`config.mk`:
```
export PLATFORM = asap7
export DESIGN_NAME = uart_tx_feeder
export DESIGN_NICKNAME = d
export VERILOG_FILES = /design/src/rtl/uart_tx_feeder.sv
export SDC_FILE = /design/constraint.sdc
export NUM_CORES = 1
export LEC_CHECK = 0
export BUFFER_PORTS_ARGS = -buffer_cell BUFx2_ASAP7_75t_R
export CAP_MARGIN = 20
export CORE_MARGIN = 2
export CORE_UTILIZATION = 57
export CORNER = WC
export CTS_BUF_LIST = BUFx2_ASAP7_75t_R
export DETAILED_ROUTE_END_ITERATION = 8
export GPL_TIMING_DRIVEN = 0
export PLACE_DENSITY = 0.76
export SLEW_MARGIN = 20
export SYNTH_ARGS = -nofsm -noshare
export SYNTH_HDL_FRONTEND = slang
export SYNTH_SLANG_ARGS = --single-unit
```
`constraint.sdc`:
```
# times in ps, capacitances in fF
create_clock -name clk -period 540 [get_ports clk]
set_input_delay 108 -clock clk [delete_from_list [all_inputs] [get_ports clk]]
set_output_delay 108 -clock clk [all_outputs]
set_load 5 [all_outputs]
```
`src/rtl/uart_tx_feeder.sv`:
```
// Byte FIFO and launch controller feeding the UART bit transmitter over a
// one-cycle start/done handshake; reports FIFO status, sticky errors and a sent-byte count.
//
// state  | meaning
// S_IDLE | no byte in flight; launches the FIFO head when non-empty and not flushing
// S_BUSY | byte handed to transmitter; waiting for tx_done or the timeout
module uart_tx_feeder #(
  parameter int DATA_BITS = 8,
  parameter int DEPTH     = 16,
  parameter int TIMEOUT   = 64
) (
  input  logic                   clk,
  input  logic                   reset,
  input  logic                   wr_en,
  input  logic [DATA_BITS-1:0]   wr_data,
  input  logic                   flush,
  input  logic                   clear_err,
  output logic                   full,
  output logic                   empty,
  output logic [$clog2(DEPTH):0] level,
  output logic                   overflow,
  output logic                   tx_start,
  output logic [DATA_BITS-1:0]   tx_data,
  input  logic                   tx_done,
  output logic                   busy,
  output logic                   timeout_err,
  output logic [15:0]            sent_count
);

  localparam int PW = $clog2(DEPTH);
  localparam int LW = PW + 1;
  localparam int TW = $clog2(TIMEOUT);

  localparam logic [LW-1:0] LVL_FULL = LW'(DEPTH);
  localparam logic [LW-1:0] LVL_ONE  = LW'(1);
  localparam logic [PW-1:0] PTR_ONE  = PW'(1);
  localparam logic [TW-1:0] TMR_LAST = TW'(TIMEOUT - 1);
  localparam logic [TW-1:0] TMR_ONE  = TW'(1);

  typedef enum logic {
    S_IDLE = 1'b0,
    S_BUSY = 1'b1
  } state_t;

  state_t               state;
  logic [DATA_BITS-1:0] mem [DEPTH];
  logic [PW-1:0]        wr_ptr;
  logic [PW-1:0]        rd_ptr;
  logic [LW-1:0]        level_q;
  logic [TW-1:0]        timer;

  logic push_ok;
  logic push_drop;
  logic launch;
  logic tmo_evt;

  // flush suppresses both the push and the launch in its cycle
  always_comb begin
    push_ok   = 1'b0;
    push_drop = 1'b0;
    launch    = 1'b0;
    tmo_evt   = 1'b0;
    if (wr_en && !flush) begin
      push_ok   = (level_q != LVL_FULL);
      push_drop = (level_q == LVL_FULL);
    end
    launch  = (state == S_IDLE) && (level_q != '0) && !flush;
    tmo_evt = (state == S_BUSY) && !tx_done && (timer == TMR_LAST);
  end

  always_ff @(posedge clk) begin
    if (push_ok) begin
      mem[wr_ptr] <= wr_data;
    end
  end

  always_ff @(posedge clk or negedge reset) begin
    if (!reset) begin
      wr_ptr   <= '0;
      rd_ptr   <= '0;
      level_q  <= '0;
      overflow <= 1'b0;
    end else begin
      if (flush) begin
        rd_ptr  <= wr_ptr;
        level_q <= '0;
      end else begin
        if (push_ok) begin
          wr_ptr <= wr_ptr + PTR_ONE;
        end
        if (launch) begin
          rd_ptr <= rd_ptr + PTR_ONE;
        end
        if (push_ok && !launch) begin
          level_q <= level_q + LVL_ONE;
        end else if (!push_ok && launch) begin
          level_q <= level_q - LVL_ONE;
        end
      end
      if (push_drop) begin
        overflow <= 1'b1;
      end else if (clear_err) begin
        overflow <= 1'b0;
      end
    end
  end

  always_ff @(posedge clk or negedge reset) begin
    if (!reset) begin
      state       <= S_IDLE;
      tx_start    <= 1'b0;
      tx_data     <= '0;
      timer       <= '0;
      sent_count  <= '0;
      timeout_err <= 1'b0;
    end else begin
      case (state)
        S_IDLE: begin
          tx_start <= 1'b0;
          if (launch) begin
            tx_data  <= mem[rd_ptr];
            tx_start <= 1'b1;
            timer    <= '0;
            state    <= S_BUSY;
          end
        end
        S_BUSY: begin
          tx_start <= 1'b0;
          timer    <= timer + TMR_ONE;
          // done in the last timeout cycle still counts as a good completion
          if (tx_done) begin
            sent_count <= sent_count + 16'd1;
            state      <= S_IDLE;
          end else if (timer == TMR_LAST) begin
            state <= S_IDLE;
          end
        end
        default: begin
          tx_start <= 1'b0;
          state    <= S_IDLE;
        end
      endcase
      if (tmo_evt) begin
        timeout_err <= 1'b1;
      end else if (clear_err) begin
        timeout_err <= 1'b0;
      end
    end
  end

  assign level = level_q;
  assign full  = (level_q == LVL_FULL);
  assign empty = (level_q == '0);
  assign busy  = (state == S_BUSY);

endmodule

```
`asap7_excerpts/config.mk`:
```
# From asap7/config.mk (excerpt)
# A value set with ?= is a default, which the design's own settings replace.
export DONT_USE_CELLS          = *x1p*_ASAP7* *xp*_ASAP7*
export DONT_USE_CELLS          += SDF* ICG*
export IO_PLACER_H             ?= M4
export IO_PLACER_V             ?= M5
export MIN_ROUTING_LAYER       ?= M2
export MIN_CLK_ROUTING_LAYER   ?= M4
export MAX_ROUTING_LAYER       ?= M7
```
`asap7_excerpts/tech.lef`:
```
# From asap7/lef/asap7_tech_1x_201209.lef (excerpt)
LAYER M1
  TYPE ROUTING ;
  DIRECTION VERTICAL ;
  PITCH 0.036 ;
  WIDTH 0.018 ;
END M1
LAYER M2
  TYPE ROUTING ;
  DIRECTION HORIZONTAL ;
  WIDTH 0.018 ;
  PITCH 0.045 0.036 ;
END M2
LAYER M3
  TYPE ROUTING ;
  DIRECTION VERTICAL ;
  PITCH 0.036 ;
  WIDTH 0.018 ;
END M3
LAYER M4
  TYPE ROUTING ;
  DIRECTION HORIZONTAL ;
  PITCH 0.048 ;
  WIDTH 0.024 ;
END M4
LAYER M5
  TYPE ROUTING ;
  DIRECTION VERTICAL ;
  PITCH 0.048 ;
  WIDTH 0.024 ;
END M5
LAYER M6
  TYPE ROUTING ;
  DIRECTION HORIZONTAL ;
  PITCH 0.064 ;
  WIDTH 0.032 ;
END M6
LAYER M7
  TYPE ROUTING ;
  DIRECTION VERTICAL ;
  PITCH 0.064 ;
  WIDTH 0.032 ;
  TYPE ROUTING ;
  DIRECTION VERTICAL ;
END M7
# From asap7/lef/asap7sc7p5t_28_R_1x_220121a.lef (excerpt)
SITE asap7sc7p5t
  CLASS CORE ;
  SIZE 0.054 BY 0.270 ;
END asap7sc7p5t
```
`asap7_excerpts/setRC.tcl`:
```
# From asap7/setRC.tcl (excerpt)
# kohm/um and fF/um, for estimates until the routed wires are extracted.
set_layer_rc -layer M2 -resistance 4.62311E-02 -capacitance 1.84542E-01
set_layer_rc -layer M3 -resistance 3.63251E-02 -capacitance 1.53955E-01
set_layer_rc -layer M4 -resistance 2.03083E-02 -capacitance 1.89434E-01
set_layer_rc -layer M5 -resistance 1.93005E-02 -capacitance 1.71593E-01
set_layer_rc -layer M6 -resistance 1.18619E-02 -capacitance 1.76146E-01
set_layer_rc -layer M7 -resistance 1.25311E-02 -capacitance 1.47030E-01
set_wire_rc -signal -resistance 3.23151E-02 -capacitance 1.73323E-01
set_wire_rc -clock -resistance 5.13971E-02 -capacitance 1.44549E-01
```
`asap7_excerpts/cells.lib`:
```
/* An excerpt, not the whole library; the values are those that the flow read. Cells: for some kinds
   of gate, the type with the most total area after synthesis of run 1. It also covers part of the
   worst setup path after synthesis of run 1. Some of that path's arcs have their delay table, in
   full. Of an arc's conditions, only those that set its delay on the path are kept. Units and
   nominal conditions, the same in each file, are given once. Everything else is left out. */
/* asap7/lib/NLDM/asap7sc7p5t_AO_RVT_SS_nldm_211120.lib.gz */
library (asap7sc7p5t_AO_RVT_SS_nldm_211120) {
  delay_model : table_lookup;
  capacitive_load_unit (1,ff);
  leakage_power_unit : "1pW";
  time_unit : "1ps";
  voltage_unit : "1V";
  nom_temperature : 100;
  nom_voltage : 0.63;
  operating_conditions (PVT_0P63V_100C) {
    process : 1;
    temperature : 100;
    voltage : 0.63;
  }
  lu_table_template (delay_template_7x7_x1) {
    variable_1 : input_net_transition;
    variable_2 : total_output_net_capacitance;
  }
  cell (AO21x1_ASAP7_75t_R) {
    area : 0.08748;
    leakage_power () {
      value : 1595.57;
    }
    pin (Y) {
      direction : output;
      function : "(A1 * A2) + (B)";
      timing () {
        related_pin : "B";
        timing_sense : positive_unate;
        timing_type : combinational;
        when : "(!A1 * A2)";
        cell_fall (delay_template_7x7_x1) {
          index_1 ("5, 10, 20, 40, 80, 160, 320");
          index_2 ("0.72, 1.44, 2.88, 5.76, 11.52, 23.04, 46.08");
          values ( \
            "31.2939, 35.9284, 43.8623, 58.3496, 86.4216, 142.189, 253.517", \
            "32.5565, 37.1781, 45.1118, 59.6041, 87.6796, 143.442, 254.774", \
            "34.9007, 39.5338, 47.4676, 61.9615, 90.0488, 145.816, 257.153", \
            "39.6074, 44.2429, 52.202, 66.7101, 94.7986, 150.574, 261.908", \
            "46.4002, 51.3717, 59.6695, 74.382, 102.516, 158.295, 269.628", \
            "56.1711, 61.4026, 69.9784, 84.9869, 113.421, 169.265, 280.581", \
            "69.7435, 75.4813, 84.6152, 100.108, 128.731, 184.926, 296.471" \
          );
        }
      }
    }
    pin (A1) {
      direction : input;
      capacitance : 0.514506;
    }
    pin (A2) {
      direction : input;
      capacitance : 0.528252;
    }
    pin (B) {
      direction : input;
      capacitance : 0.529141;
    }
  }
}
/* asap7/lib/NLDM/asap7sc7p5t_INVBUF_RVT_SS_nldm_220122.lib.gz */
library (asap7sc7p5t_INVBUF_RVT_SS_nldm_211120) {
  lu_table_template (delay_template_7x7_x1) {
    variable_1 : input_net_transition;
    variable_2 : total_output_net_capacitance;
  }
  cell (INVx1_ASAP7_75t_R) {
    area : 0.04374;
    pin (Y) {
      direction : output;
      function : "!A";
      timing () {
        related_pin : "A";
        timing_sense : negative_unate;
        timing_type : combinational;
        cell_rise (delay_template_7x7_x1) {
          index_1 ("5, 10, 20, 40, 80, 160, 320");
          index_2 ("0.72, 1.44, 2.88, 5.76, 11.52, 23.04, 46.08");
          values ( \
            "9.93603, 14.6233, 23.8787, 42.3144, 79.1168, 152.711, 299.817", \
            "11.7055, 16.4251, 25.6911, 44.1006, 80.8881, 154.471, 301.598", \
            "15.21, 20.0288, 29.3156, 47.7034, 84.4857, 158.116, 305.027", \
            "20.1677, 26.8262, 36.9058, 55.3468, 92.0173, 165.379, 312.396", \
            "26.7299, 36.0015, 49.924, 70.5385, 107.323, 180.453, 327.172", \
            "35.0102, 47.861, 67.3146, 96.2208, 137.845, 211.234, 357.597", \
            "45.5214, 63.2034, 89.6068, 130.32, 188.379, 272.288, 419.513" \
          );
        }
      }
    }
    pin (A) {
      direction : input;
      capacitance : 0.578766;
    }
  }
}
/* asap7/lib/NLDM/asap7sc7p5t_OA_RVT_SS_nldm_211120.lib.gz */
library (asap7sc7p5t_OA_RVT_SS_nldm_211120) {
  lu_table_template (delay_template_7x7_x1) {
    variable_1 : input_net_transition;
    variable_2 : total_output_net_capacitance;
  }
  cell (OA211x2_ASAP7_75t_R) {
    area : 0.11664;
    leakage_power () {
      value : 2244.72;
    }
    pin (Y) {
      direction : output;
      function : "(A1 * B * C) + (A2 * B * C)";
      timing () {
        related_pin : "A1";
        timing_sense : positive_unate;
        timing_type : combinational;
        cell_rise (delay_template_7x7_x1) {
          index_1 ("5, 10, 20, 40, 80, 160, 320");
          index_2 ("1.44, 2.88, 5.76, 11.52, 23.04, 46.08, 92.16");
          values ( \
            "37.8339, 44.3584, 55.2799, 74.8001, 112.159, 186.04, 333.436", \
            "39.2214, 45.7299, 56.6646, 76.1929, 113.531, 187.435, 334.832", \
            "42.1827, 48.7102, 59.6258, 79.1572, 116.501, 190.413, 337.813", \
            "48.538, 54.9962, 65.9056, 85.4219, 122.854, 196.77, 344.178", \
            "59.4174, 65.9883, 76.9229, 96.4618, 133.893, 207.805, 355.224", \
            "74.2894, 81.0469, 92.1645, 111.841, 149.518, 223.403, 370.828", \
            "94.1479, 101.523, 112.95, 132.903, 170.331, 244.55, 392.209" \
          );
        }
      }
    }
    pin (A1) {
      direction : input;
      capacitance : 0.452518;
    }
    pin (A2) {
      direction : input;
      capacitance : 0.481403;
    }
    pin (B) {
      direction : input;
      capacitance : 0.364942;
    }
    pin (C) {
      direction : input;
      capacitance : 0.375156;
    }
  }
}
/* asap7/lib/NLDM/asap7sc7p5t_SEQ_RVT_SS_nldm_220123.lib */
library (asap7sc7p5t_SEQ_RVT_SS_nldm_220123) {
  cell (DFFHQNx1_ASAP7_75t_R) {
    area : 0.2916;
    leakage_power () {
      value : 3148.24;
    }
    pin (QN) {
      direction : output;
      function : "IQN";
    }
    pin (CLK) {
      direction : input;
      capacitance : 0.446638;
    }
    pin (D) {
      direction : input;
      capacitance : 0.524726;
    }
    ff (IQN,IQNN) {
      clocked_on : "CLK";
      next_state : "!D";
    }
  }
}
/* asap7/lib/NLDM/asap7sc7p5t_SIMPLE_RVT_SS_nldm_211120.lib.gz */
library (asap7sc7p5t_SIMPLE_RVT_SS_nldm_211120) {
  cell (NAND2x1_ASAP7_75t_R) {
    area : 0.08748;
    leakage_power () {
      value : 1019.9;
    }
    pin (Y) {
      direction : output;
      function : "(!A) + (!B)";
    }
    pin (A) {
      direction : input;
      capacitance : 0.924899;
    }
    pin (B) {
      direction : input;
      capacitance : 0.924444;
    }
  }
  cell (NOR2x1_ASAP7_75t_R) {
    area : 0.08748;
    leakage_power () {
      value : 1352.53;
    }
    pin (Y) {
      direction : output;
      function : "(!A * !B)";
    }
    pin (A) {
      direction : input;
      capacitance : 0.940205;
    }
    pin (B) {
      direction : input;
      capacitance : 0.955654;
    }
  }
}
```
Cells and area after synthesis of run 1, for the excerpt's cell types
- cells by type (cell ; number ; area (um2)):
    DFFHQNx1 ; 128 ; 37.325
    NAND2x1 ; 136 ; 11.897
    OA211x2 ; 65 ; 7.582
    AO21x1 ; 78 ; 6.823
    NOR2x1 ; 69 ; 6.036
    INVx1 ; 116 ; 5.074
    other types (31) ; 363 ; 50.359
    total ; 955 ; 125.096

Cell delays on the worst setup path before layout of run 1
Ideal clock, no wire load.
- path type: reg2reg
- clock arrival at the launching flip-flop: 0.0 ps
- arcs (cell ; timing arc ; edge in and out ; input slew (ps) ; output load (fF) ; cell delay (ps) ; arrival at the output (ps)):
    DFFASRHQNx1 ; CLK to QN ; rise to fall ; 0.0 ; 2.03 ; 93.6 ; 93.6
    INVx1 ; A to Y ; fall to rise ; 51.1 ; 2.11 ; 34.6 ; 128.2
    BUFx2 ; A to Y ; rise to rise ; 42.8 ; 11.75 ; 71.8 ; 200.0
    OA211x2 ; A1 to Y ; rise to rise ; 88.3 ; 2.65 ; 66.5 ; 266.4
    AND2x2 ; B to Y ; rise to rise ; 32.5 ; 1.97 ; 38.9 ; 305.3
    FAx1 ; CI to CON ; rise to fall ; 23.3 ; 2.47 ; 41.7 ; 347.1
    FAx1 ; CI to CON ; fall to rise ; 77.2 ; 0.58 ; 46.1 ; 393.1
    INVx1 ; A to Y ; rise to fall ; 66.0 ; 1.73 ; 31.4 ; 424.5
    AO21x1 ; B to Y ; fall to fall ; 33.2 ; 1.71 ; 44.1 ; 468.6
    AOI211x1 ; A1 to Y ; fall to rise ; 25.0 ; 0.53 ; 22.2 ; 490.9
    AO21x1 ; B to Y ; rise to rise ; 30.0 ; 0.53 ; 26.5 ; 517.4
- arrival time: 517.4 ps
- data required time: 504.9 ps
- path slack: -12.5 ps

==> impl_metrics.json, run 1 <==
{
  "final_cell_count_no_fill": 1208,
  "die_h_um": 18.8,
  "drtAntennaViolNets": 0,
  "rows": 54,
  "crit_fanout": 10,
  "drive_above_1_share": 0.317,
  "grt_pass1_wl_um": 4060,
  "cts_sinks": 175,
  "setup_viol": 0,
  "slew_viol_final": 0,
  "grt_use_total": 0.0878,
  "synth_area_um2": 125,
  "worstPathArrival_ps": 642,
  "cts_tree": "built",
  "dp.final_hpwl_um": 1910,
  "final.setup_skew_ps": 14.4,
  "r2r_setup_slack_ps": 13,
  "core_um2": 215,
  "dp_cells": 1157,
  "wl_per_cell_um": 2.18,
  "avgSynthCellArea_um2": 0.131,
  "vias_per_cell": 7.19,
  "max_freq_mhz": 1900,
  "drt_wl_total_um": 2640,
  "start_kind": "register",
  "postLayoutCoreUtil": 0.649,
  "drc_errors": 0,
  "root_buffer": "BUFx2",
  "period_minus_slack_ps": 527,
  "hold_path.class": "in -> async",
  "clockBufferDepth": 2,
  "rsz0062_at_grt": "no",
  "critPathCaptureType": "register",
  "htree_num_levels": 4,
  "hold_ws_ps": 11.5,
  "synthToLayoutAreaGrowth_pct": 11.4,
  "cap_violations": 0,
  "finalCritPeriodShare": 0.977,
  "vdd_drop_max_v": 0.00374,
  "routed-via-count": 8686,
  "ys_types": 37,
  "path_clk_slew_ps": 79,
  "cts_buffers": 17,
  "gp_congestion": 0.579,
  "grt_max_degree": 48,
  "drt-pass1-iter-count": 6,
  "io_buffers": 48,
  "yosysSeqAreaShare": 0.441,
  "gr-total-overflow": 0,
  "clock_latency_ps": 140,
  "start_util": 0.582,
  "crit_type": "reg -> reg",
  "power_density_nw_per_um2": 11500,
  "drtIter0Drc": 232,
  "num_io_pins": 49,
  "crit_required_ps": 655,
  "nFillCells": 1182,
  "max_slew_margin": 0.306,
  "synth-warning-count": 1,
  "power.total_mw": 1.60,
  "netlist_instances": 955,
  "antennaDiodeCount": 0,
  "p_leak_nw": 1400,
  "status": "completed",
  "grt_pass1_vias": 7798,
  "die_area_um2": 354,
  "hold_viol": 0,
  "ys_ff_latch": 175,
  "tightest_slew_ps": 222,
  "final_nets": 1103,
  "die_w_um": 18.8
}
-- worst max-delay path, stage by stage (launching register included) --
cell         delay [ps]
DFFASRHQNx1         113
AND4x2               47
BUFx2                38
AO211x2              57
OR5x1                87
BUFx2                54
BUFx3                49
NAND2x1              20
OA21x2               33
-- layout make-up --
| cell class | count | area [µm²] | share of cell area |
|---|---|---|---|
| Multi-Input combinational cell | 587 | 58.8 | 0.422 |
| Sequential cell | 175 | 55.1 | 0.396 |
| Buffer | 75 | 6.14 | 0.0440 |
| Inverter | 117 | 5.15 | 0.0369 |
| Timing Repair Buffer | 67 | 4.96 | 0.0356 |
| Tap cell | 108 | 3.15 | 0.0226 |
| Clock inverter | 14 | 2.73 | 0.0196 |
| Tie cell | 47 | 2.06 | 0.0147 |
| Clock buffer | 18 | 1.31 | 0.00941 |
-- Yosys cell counts --
library cell / count / area share
OA33x2: 1 / 0.0012
AND4x2: 1 / 0.00093
AND2x2: 21 / 0.015
AND5x1: 1 / 0.00093
INVx1: 116 / 0.041
OA211x2: 65 / 0.061
BUFx4f: 3 / 0.0028
OAI21x1: 20 / 0.019
BUFx3: 12 / 0.0084
OR4x1: 9 / 0.0073
AO31x2: 1 / 0.0019
AOI21x1: 2 / 0.0019
AO32x1: 3 / 0.0028
OR5x2: 1 / 0.0010
DFFASRHQNx1: 47 / 0.14
XNOR2x1: 3 / 0.0042
AOI211x1: 2 / 0.0028
OR2x2: 3 / 0.0021
OR3x2: 1 / 0.00082
XNOR2x2: 12 / 0.015
AND3x1: 6 / 0.0042
OR5x1: 6 / 0.0056
BUFx2: 56 / 0.033
OR3x1: 54 / 0.038
NAND2x1: 136 / 0.095
AND4x1: 21 / 0.017
FAx1: 2 / 0.0033
BUFx6f: 4 / 0.0047
NOR2x1: 69 / 0.048
AO211x2: 1 / 0.0019
TIEHIx1: 1 / 0.00035
INVx2: 1 / 0.00047
AND5x2: 5 / 0.012
DFFHQNx1: 128 / 0.30
OA21x2: 60 / 0.049
NAND3x1: 3 / 0.0038
AO21x1: 78 / 0.055
-- logic make-up after synthesis --
| logic type | count (synthesis) | share of synthesized area |
|---|---|---|
| buffers and inverters | 192 | 0.0895 |
| xor gates and xnor gates | 15 | 0.0196 |
| other | 1 | 0.000350 |
| adders and majority gates | 2 | 0.00326 |
| DFF | 175 | 0.441 |
| AOI/OAI and AO/OA | 233 | 0.195 |
| and+or+nand+nor | 337 | 0.251 |
-- state kept, by name (all words and copies together) (netlist names) --
| register | cells |
|---|---|
| sent_count | 16 |
| timeout_err | 1 |
| rd_ptr | 4 |
| busy | 1 |
| level | 5 |
| tx_data | 8 |
| wr_ptr | 4 |
| tx_start | 1 |
| overflow | 1 |
| mem | 128 |
| timer | 6 |
-- per-stage QoR --
step           instance area [µm²]  setup TNS, ps  setup WS [ps]
2_1_floorplan                  127              0           2.71
3_3_place_gp                   134           -121          -63.4
3_5_place_dp                   134           -144          -70.7
4_1_cts                        139              0           2.68
5_1_grt                        139              0           1.37
6_report                       139              0           12.6
-- worst paths after layout --
kind                                      startpoint                    endpoint  cells past startpoint
worst max-delay path            level[0]$_DFFE_PN0P_        mem[13][6]$_DFFE_PP_                      8
worst min-delay path                           reset  sent_count[15]$_DFFE_PN0P_                      2
min in group clk                          wr_data[7]         mem[4][7]$_DFFE_PP_                      2
worst min register to register  mem[15][1]$_DFFE_PP_        mem[15][1]$_DFFE_PP_                      1
worst max register to register  level[0]$_DFFE_PN0P_        mem[13][6]$_DFFE_PP_                      8
max in group asynchronous                      reset       wr_ptr[2]$_DFFE_PN0P_                      2
-- layer usage --
layer	vias to the layer above	GRT usage	wire (µm)	share of wire
M1	3368	-	-	-
M2	4744	0.212	1020	0.39
M3	509	0.174	1270	0.48
M4	55	0.0245	302	0.11
M5	5	0.0153	44	0.017
M6	5	0	0	0
M7	-	0.00205	7	0.0027
-- cells in the final DEF (no fill, tap or decap), types with 3 or more instances in the layout --
cell / synthesis / routed
BUFx2: 56 / 135
NAND2x1: 136 / 135
DFFHQNx1: 128 / 128
INVx1: 116 / 115
AO21x1: 78 / 78
NOR2x1: 69 / 69
OA211x2: 65 / 65
OA21x2: 60 / 60
OR3x1: 54 / 54
DFFASRHQNx1: 47 / 47
TIEHIx1: 1 / 47
AND2x2: 21 / 21
AND4x1: 21 / 21
OAI21x1: 20 / 20
BUFx3: 12 / 17
XNOR2x2: 12 / 12
OR4x1: 9 / 9
OR5x1: 6 / 6
AND3x1: 6 / 6
BUFx6f: 4 / 5
AND5x2: 5 / 5
INVx5: 0 / 4
INVx2: 1 / 3
AO32x1: 3 / 3
BUFx4f: 3 / 3
OR2x2: 3 / 3
NAND3x1: 3 / 3
XNOR2x1: 3 / 3
CKINVDCx5p33: 0 / 3
CKINVDCx6p67: 0 / 3
-- where the power goes --
part	internal [mW]	switching [mW]	total, mW
registers	0.550	0.103	0.654
clock network	0.0426	0.118	0.161
logic	0.405	0.382	0.787
total	0.998	0.603	1.60
-- repair_timing --
item                       in CTS  in global routing
setup buffers                   7                  1
gates resized for setup         4                  3
pin swaps                       2                  3
gates cloned                    0                  0
hold endpoints to repair       40                 19
setup endpoints to repair       3                  4
hold buffers                    4                  7
No activity file was read; power rests on OpenSTA's default activity.
==> run 2, diff against run 1 <==
- ABC_AREA: unset -> 1
- SKIP_CTS_REPAIR_TIMING: unset -> 1
==> impl_metrics.json, run 2 <==
{
  "cts_sinks": 175,
  "drc_errors": 0,
  "nFillCells": 1103,
  "tightest_slew_ps": 148,
  "top_register": "mem",
  "rows": 52,
  "largest_register_ffs": 128,
  "dp.final_hpwl_um": 1780,
  "r2r_end": "level[3]$_DFFE_PN0P_",
  "start_kind": "register",
  "worstPathArrival_ps": 647,
  "start_util": 0.589,
  "ys.flop_type": "DFFHQNx1",
  "final.setup_skew_ps": 13.1,
  "crit_type": "reg -> reg",
  "netlist_instances": 858,
  "critPathCaptureType": "register",
  "final_area_um2": 132,
  "setup_viol": 2,
  "timing.rr.start": "level[2]$_DFFE_PN0P_",
  "p_leak_nw": 1370,
  "grt_pass1_vias": 6982,
  "finalCritPeriodShare": 1.01,
  "synth_area_um2": 118,
  "vias_per_cell": 7.11,
  "hold_ws_ps": 13.0,
  "grt_use_total": 0.0867,
  "period_minus_slack_ps": 546,
  "synth_common_cells": "AO21x1 (196), NOR2x1 (143), DFFHQNx1 (128), INVx1 (59), OA21x2 (55)",
  "crit_required_ps": 641,
  "violations": "negative setup slack",
  "r2r_setup_slack_ps": -6,
  "r2r_cells": 9,
  "path_clk_slew_ps": 70,
  "slew_viol_final": 0,
  "power_density_nw_per_um2": 11500,
  "grt_max_degree": 24,
  "hold_path.class": "in -> reg",
  "htree_num_levels": 4,
  "drive_above_1_share": 0.293,
  "async_reset_ff_frac": 0.269,
  "num_io_pins": 49,
  "drt_wl_total_um": 2470,
  "place_area_um2": 127,
  "drtAntennaViolNets": 0,
  "clock_latency_ps": 135,
  "grt_pass1_wl_um": 3770,
  "gr-total-overflow": 0,
  "gp_congestion": 0.626,
  "hold_viol": 0,
  "worst_slack_ps": -5.64,
  "routed-via-count": 7952,
  "core_um2": 201,
  "cts_tree": "built",
  "ys_ff_latch": 175,
  "power.total_mw": 1.52,
  "cap_violations": 0,
  "top_regs": "mem x128, sent_count x16, tx_data x8",
  "avgSynthCellArea_um2": 0.138,
  "status": "complete, but fails checks",
  "root_buffer": "BUFx2",
  "place_ws_ps": -30.4,
  "antennaDiodeCount": 0,
  "die_area_um2": 339,
  "die_h_um": 18.4,
  "io_buffers": 48,
  "cts_buffers": 17,
  "synthToLayoutAreaGrowth_pct": 11.9,
  "yosysTopAreaCellShare": 0.315,
  "max_freq_mhz": 1830,
  "synth_most_common_cell": "AO21x1",
  "synthTopCellsByArea": "DFFHQNx1 (32%), DFFASRHQNx1 (15%), AO21x1 (14%), NOR2x1 (11%), OA21x2 (4.7%)",
  "max_slew_margin": 0.537,
  "final_common_cell": "AO21x1",
  "final_nets": 1017,
  "worstSetupStartpoint": "level[2]$_DFFE_PN0P_",
  "drtIter0Drc": 177,
  "die_w_um": 18.4,
  "synth_area_leader_cell": "DFFHQNx1",
  "setup_tns_ps": -6.54,
  "crit_fanout": 5,
  "drt-pass1-iter-count": 4,
  "yosysSeqAreaShare": 0.466,
  "wl_per_cell_um": 2.21,
  "rsz0062_at_grt": "yes",
  "vdd_drop_max_v": 0.00352,
  "setup.worst_path.end": "level[3]$_DFFE_PN0P_",
  "ys_types": 38,
  "synth-warning-count": 1,
  "layout_common_cells": "AO21x1 (196), NOR2x1 (140), BUFx2 (132)",
  "clockBufferDepth": 2
}
-- run 2: changes by cell type after synthesis, sizes merged, moves of 9 or more --
cell and delta:
NAND2 -107, AOI21 +13, BUF -19, OR4 -9, AO21 +124, AND4 -21
OA211 -54, OAI21 -16, OR3 -39, NOR2 +83, INV -52, XNOR2 -15
XOR2 +17
-- run 2: worst max-delay path, stage by stage (launching register included) --
cell,delay [ps]
DFFASRHQNx1,111
AND4x2,68
AO21x1,41
BUFx6f,33
NOR2x2,21
FAx1,64
FAx1,53
XOR2x2,60
XOR2x2,42
OAI22x1,20
-- run 2: cell families (layout without fill, tap and decap cells) --
| logic type | Yosys count | count (layout) | synth area share |
|---|---|---|---|
| and+or+nand+nor | 228 | 228 | 0.181 |
| xor gates and xnor gates | 17 | 17 | 0.0230 |
| adders and majority gates | 2 | 2 | 0.00345 |
| AOI/OAI and AO/OA | 314 | 314 | 0.260 |
| other | 1 | 47 | 0.000370 |
| buffers and inverters | 121 | 231 | 0.0663 |
| DFF | 175 | 175 | 0.466 |
-- run 2: final cells by class --
cell class,count,area [µm²],area share
multi-input combinational,561,55.5,0.419
inverter,65,2.97,0.0225
tie,47,2.06,0.0155
clock inverter,15,1.36,0.0102
timing repair buffer,78,6.14,0.0464
tap,104,3.03,0.0229
buffer,56,4.93,0.0372
clock buffer,17,1.24,0.00936
sequential,175,55.1,0.417
-- run 2: report_power, final --
| part | switching [mW] | leakage (nW) | internal [mW] |
|---|---|---|---|
| Combinational | 0.347 | 814 | 0.382 |
| Sequential | 0.100 | 524 | 0.548 |
| Clock | 0.106 | 33.1 | 0.0356 |
-- run 2: how the worst min path moves through the flow --
stage	startpoint	end	depth (start not counted)	slack [ps]
global route	wr_data[2]	mem[7][2]$_DFFE_PP_	2	0.3
floorplan	reset	busy$_DFF_PN0_	0	80
CTS	reset	sent_count[10]$_DFFE_PN0P_	1	-56
detailed placement	sent_count[14]$_DFFE_PN0P_	sent_count[14]$_DFFE_PN0P_	1	84
finish	wr_data[2]	mem[8][2]$_DFFE_PP_	2	13
global placement	sent_count[13]$_DFFE_PN0P_	sent_count[13]$_DFFE_PN0P_	1	85
-- run 2: routing by layer --
metal  vias up  track usage  routed length (µm)
M3         452        0.166                1150
M7           -            0                   0
M1        3098            -                   -
M2        4362        0.218                1010
M5           0       0.0162                  38
M4          40       0.0231                 265
M6           0            0                   0
-- run 2: through the flow --
stage          cells  utilization
3_3_place_gp    1056        0.631
2_1_floorplan    904            -
6_report        1118        0.659
5_1_grt         1118        0.659
4_1_cts         1090        0.647
3_5_place_dp    1058        0.634
==> run 3, diff against run 2 <==
- GPL_TIMING_DRIVEN: 0 -> 1
==> impl_metrics.json, run 3 (synthesis gave the netlist of run 2 again) <==
{
  "synthToLayoutAreaGrowth_pct": 7.58,
  "drc_errors": 0,
  "max_slew_margin": 0.231,
  "start_kind": "register",
  "cts_sinks": 175,
  "rows": 52,
  "start_util": 0.589,
  "slew_viol_final": 0,
  "hold_viol": 0,
  "htree_num_levels": 4,
  "critPathCaptureType": "register",
  "dp.final_hpwl_um": 1500,
  "dr_wl_m3_um": 1050,
  "final_nets": 964,
  "antennaDiodeCount": 0,
  "multi_input_area_um2": 55.3,
  "layout_common_cells": "AO21x1 (196), NOR2x1 (143), DFFHQNx1 (128)",
  "path_clk_slew_ps": 74,
  "gp_congestion": 0.576,
  "setup_viol": 0,
  "cp_num_buf_inv": 0,
  "grt_pass1_vias": 6925,
  "largest_register_ffs": 128,
  "power_density_nw_per_um2": 11800,
  "status": "completed",
  "drive_above_1_share": 0.252,
  "hold_path.class": "in -> async",
  "nFillCells": 1083,
  "vias_per_cell": 7.23,
  "postLayoutCoreUtil": 0.634,
  "crit_type": "reg -> reg",
  "max_stage_delay_ps": 112,
  "setup_tns_ps": 0,
  "top_regs": "mem x128, sent_count x16, tx_data x8",
  "gr-total-overflow": 0,
  "drt_wl_total_um": 2270,
  "final_cell_count_no_fill": 1065,
  "clock_latency_ps": 135,
  "wl_m4_um": 219,
  "cts_tree": "built",
  "core_um2": 201,
  "die_area_um2": 339,
  "finalCritPeriodShare": 0.966,
  "max_freq_mhz": 1920,
  "die_h_um": 18.4,
  "grt_use_total": 0.0802,
  "drt-pass1-iter-count": 4,
  "vdd_drop_max_v": 0.00370,
  "root_buffer": "BUFx2",
  "grt_pass1_wl_um": 3550,
  "final.setup_skew_ps": 14.8,
  "final_common_cell": "AO21x1",
  "critPathTopFamily": "flip-flops",
  "routed-via-count": 7704,
  "period_minus_slack_ps": 522,
  "drtIter0Drc": 184,
  "cap_violations": 0,
  "worstPathCellList": "AND4x1, AO21x1, NOR2x2, FAx1, FAx1, XOR2x2, XOR2x2, OAI22x1",
  "worstPathArrival_ps": 620,
  "dp_cells": 1027,
  "cts_buffers": 17,
  "critical-path-slowest-cell": "DFFASRHQNx1",
  "io_buffers": 48,
  "p_leak_nw": 1260,
  "drtAntennaViolNets": 0,
  "die_w_um": 18.4,
  "clockBufferDepth": 2,
  "top_register": "mem",
  "crit_required_ps": 638,
  "grt_max_degree": 47,
  "wl_per_cell_um": 2.13,
  "m2_length_um": 950,
  "num_io_pins": 49,
  "seq_area_um2": 55.1,
  "tightest_slew_ps": 246,
  "crit_fanout": 4
}
## run 3: cell types whose count changed in the layout (fill, tap and decap cells not counted), sizes merged
cell	previous run	this run
BUF	151	102
INV	79	76
CKINVDC	1	0
## run 3: metal layers
layer / GRT usage / vias up / share of wire
M6: 0 / 0 / 0
M3: 0.155 / 405 / 0.46
M7: 0 / - / 0
M2: 0.199 / 4259 / 0.42
M1: - / 2991 / -
M5: 0.0193 / 0 / 0.019
M4: 0.0190 / 49 / 0.097
## run 3: worst paths after layout
| check | endpoint | startpoint | cells past startpoint | slack, ps |
|---|---|---|---|---|
| worst max register to register | level[3]$_DFFE_PN0P_ | level[2]$_DFFE_PN0P_ | 8 | 18 |
| worst min register to register | sent_count[14]$_DFFE_PN0P_ | sent_count[14]$_DFFE_PN0P_ | 1 | 83 |
| min in group clk | timeout_err$_DFFE_PN0P_ | clear_err | 4 | 22 |
| worst max-delay path | level[3]$_DFFE_PN0P_ | level[2]$_DFFE_PN0P_ | 8 | 18 |
| worst min-delay path | tx_data[0]$_DFFE_PN0P_ | reset | 2 | 17 |
| max in group asynchronous | tx_data[2]$_DFFE_PN0P_ | reset | 3 | 382 |
## run 3: stage by stage
| stage | instance area (µm²) | power [mW] | hold WS [ps] | setup WS (ps) |
|---|---|---|---|---|
| global route | 127 | 1.55 | 7.00 | -1.13 |
| CTS | 127 | 1.50 | -8.50 | 10.8 |
| finish | 127 | 1.50 | 17.4 | 18.2 |
| floorplan | 120 | 1.26 | 79.8 | -0.642 |
| detailed placement | 124 | 1.36 | 84.3 | 18.2 |
| global placement | 124 | 1.36 | 84.4 | 29.9 |
## run 3: cell type report
class,count,area share
inverter,65,0.0236
clock buffer,21,0.0120
timing repair buffer,81,0.0497
sequential,175,0.433
tap,104,0.0238
clock inverter,11,0.00710
multi-input combinational,561,0.434
tie,47,0.0161
## run 3: report_power, final
part           total, mW  switching, mW  internal (mW)  leakage (nW)
sequential         0.652          0.103          0.548           524
combinational      0.704          0.334          0.370           700
clock              0.143          0.104         0.0389          33.9
total               1.50          0.541          0.957          1260
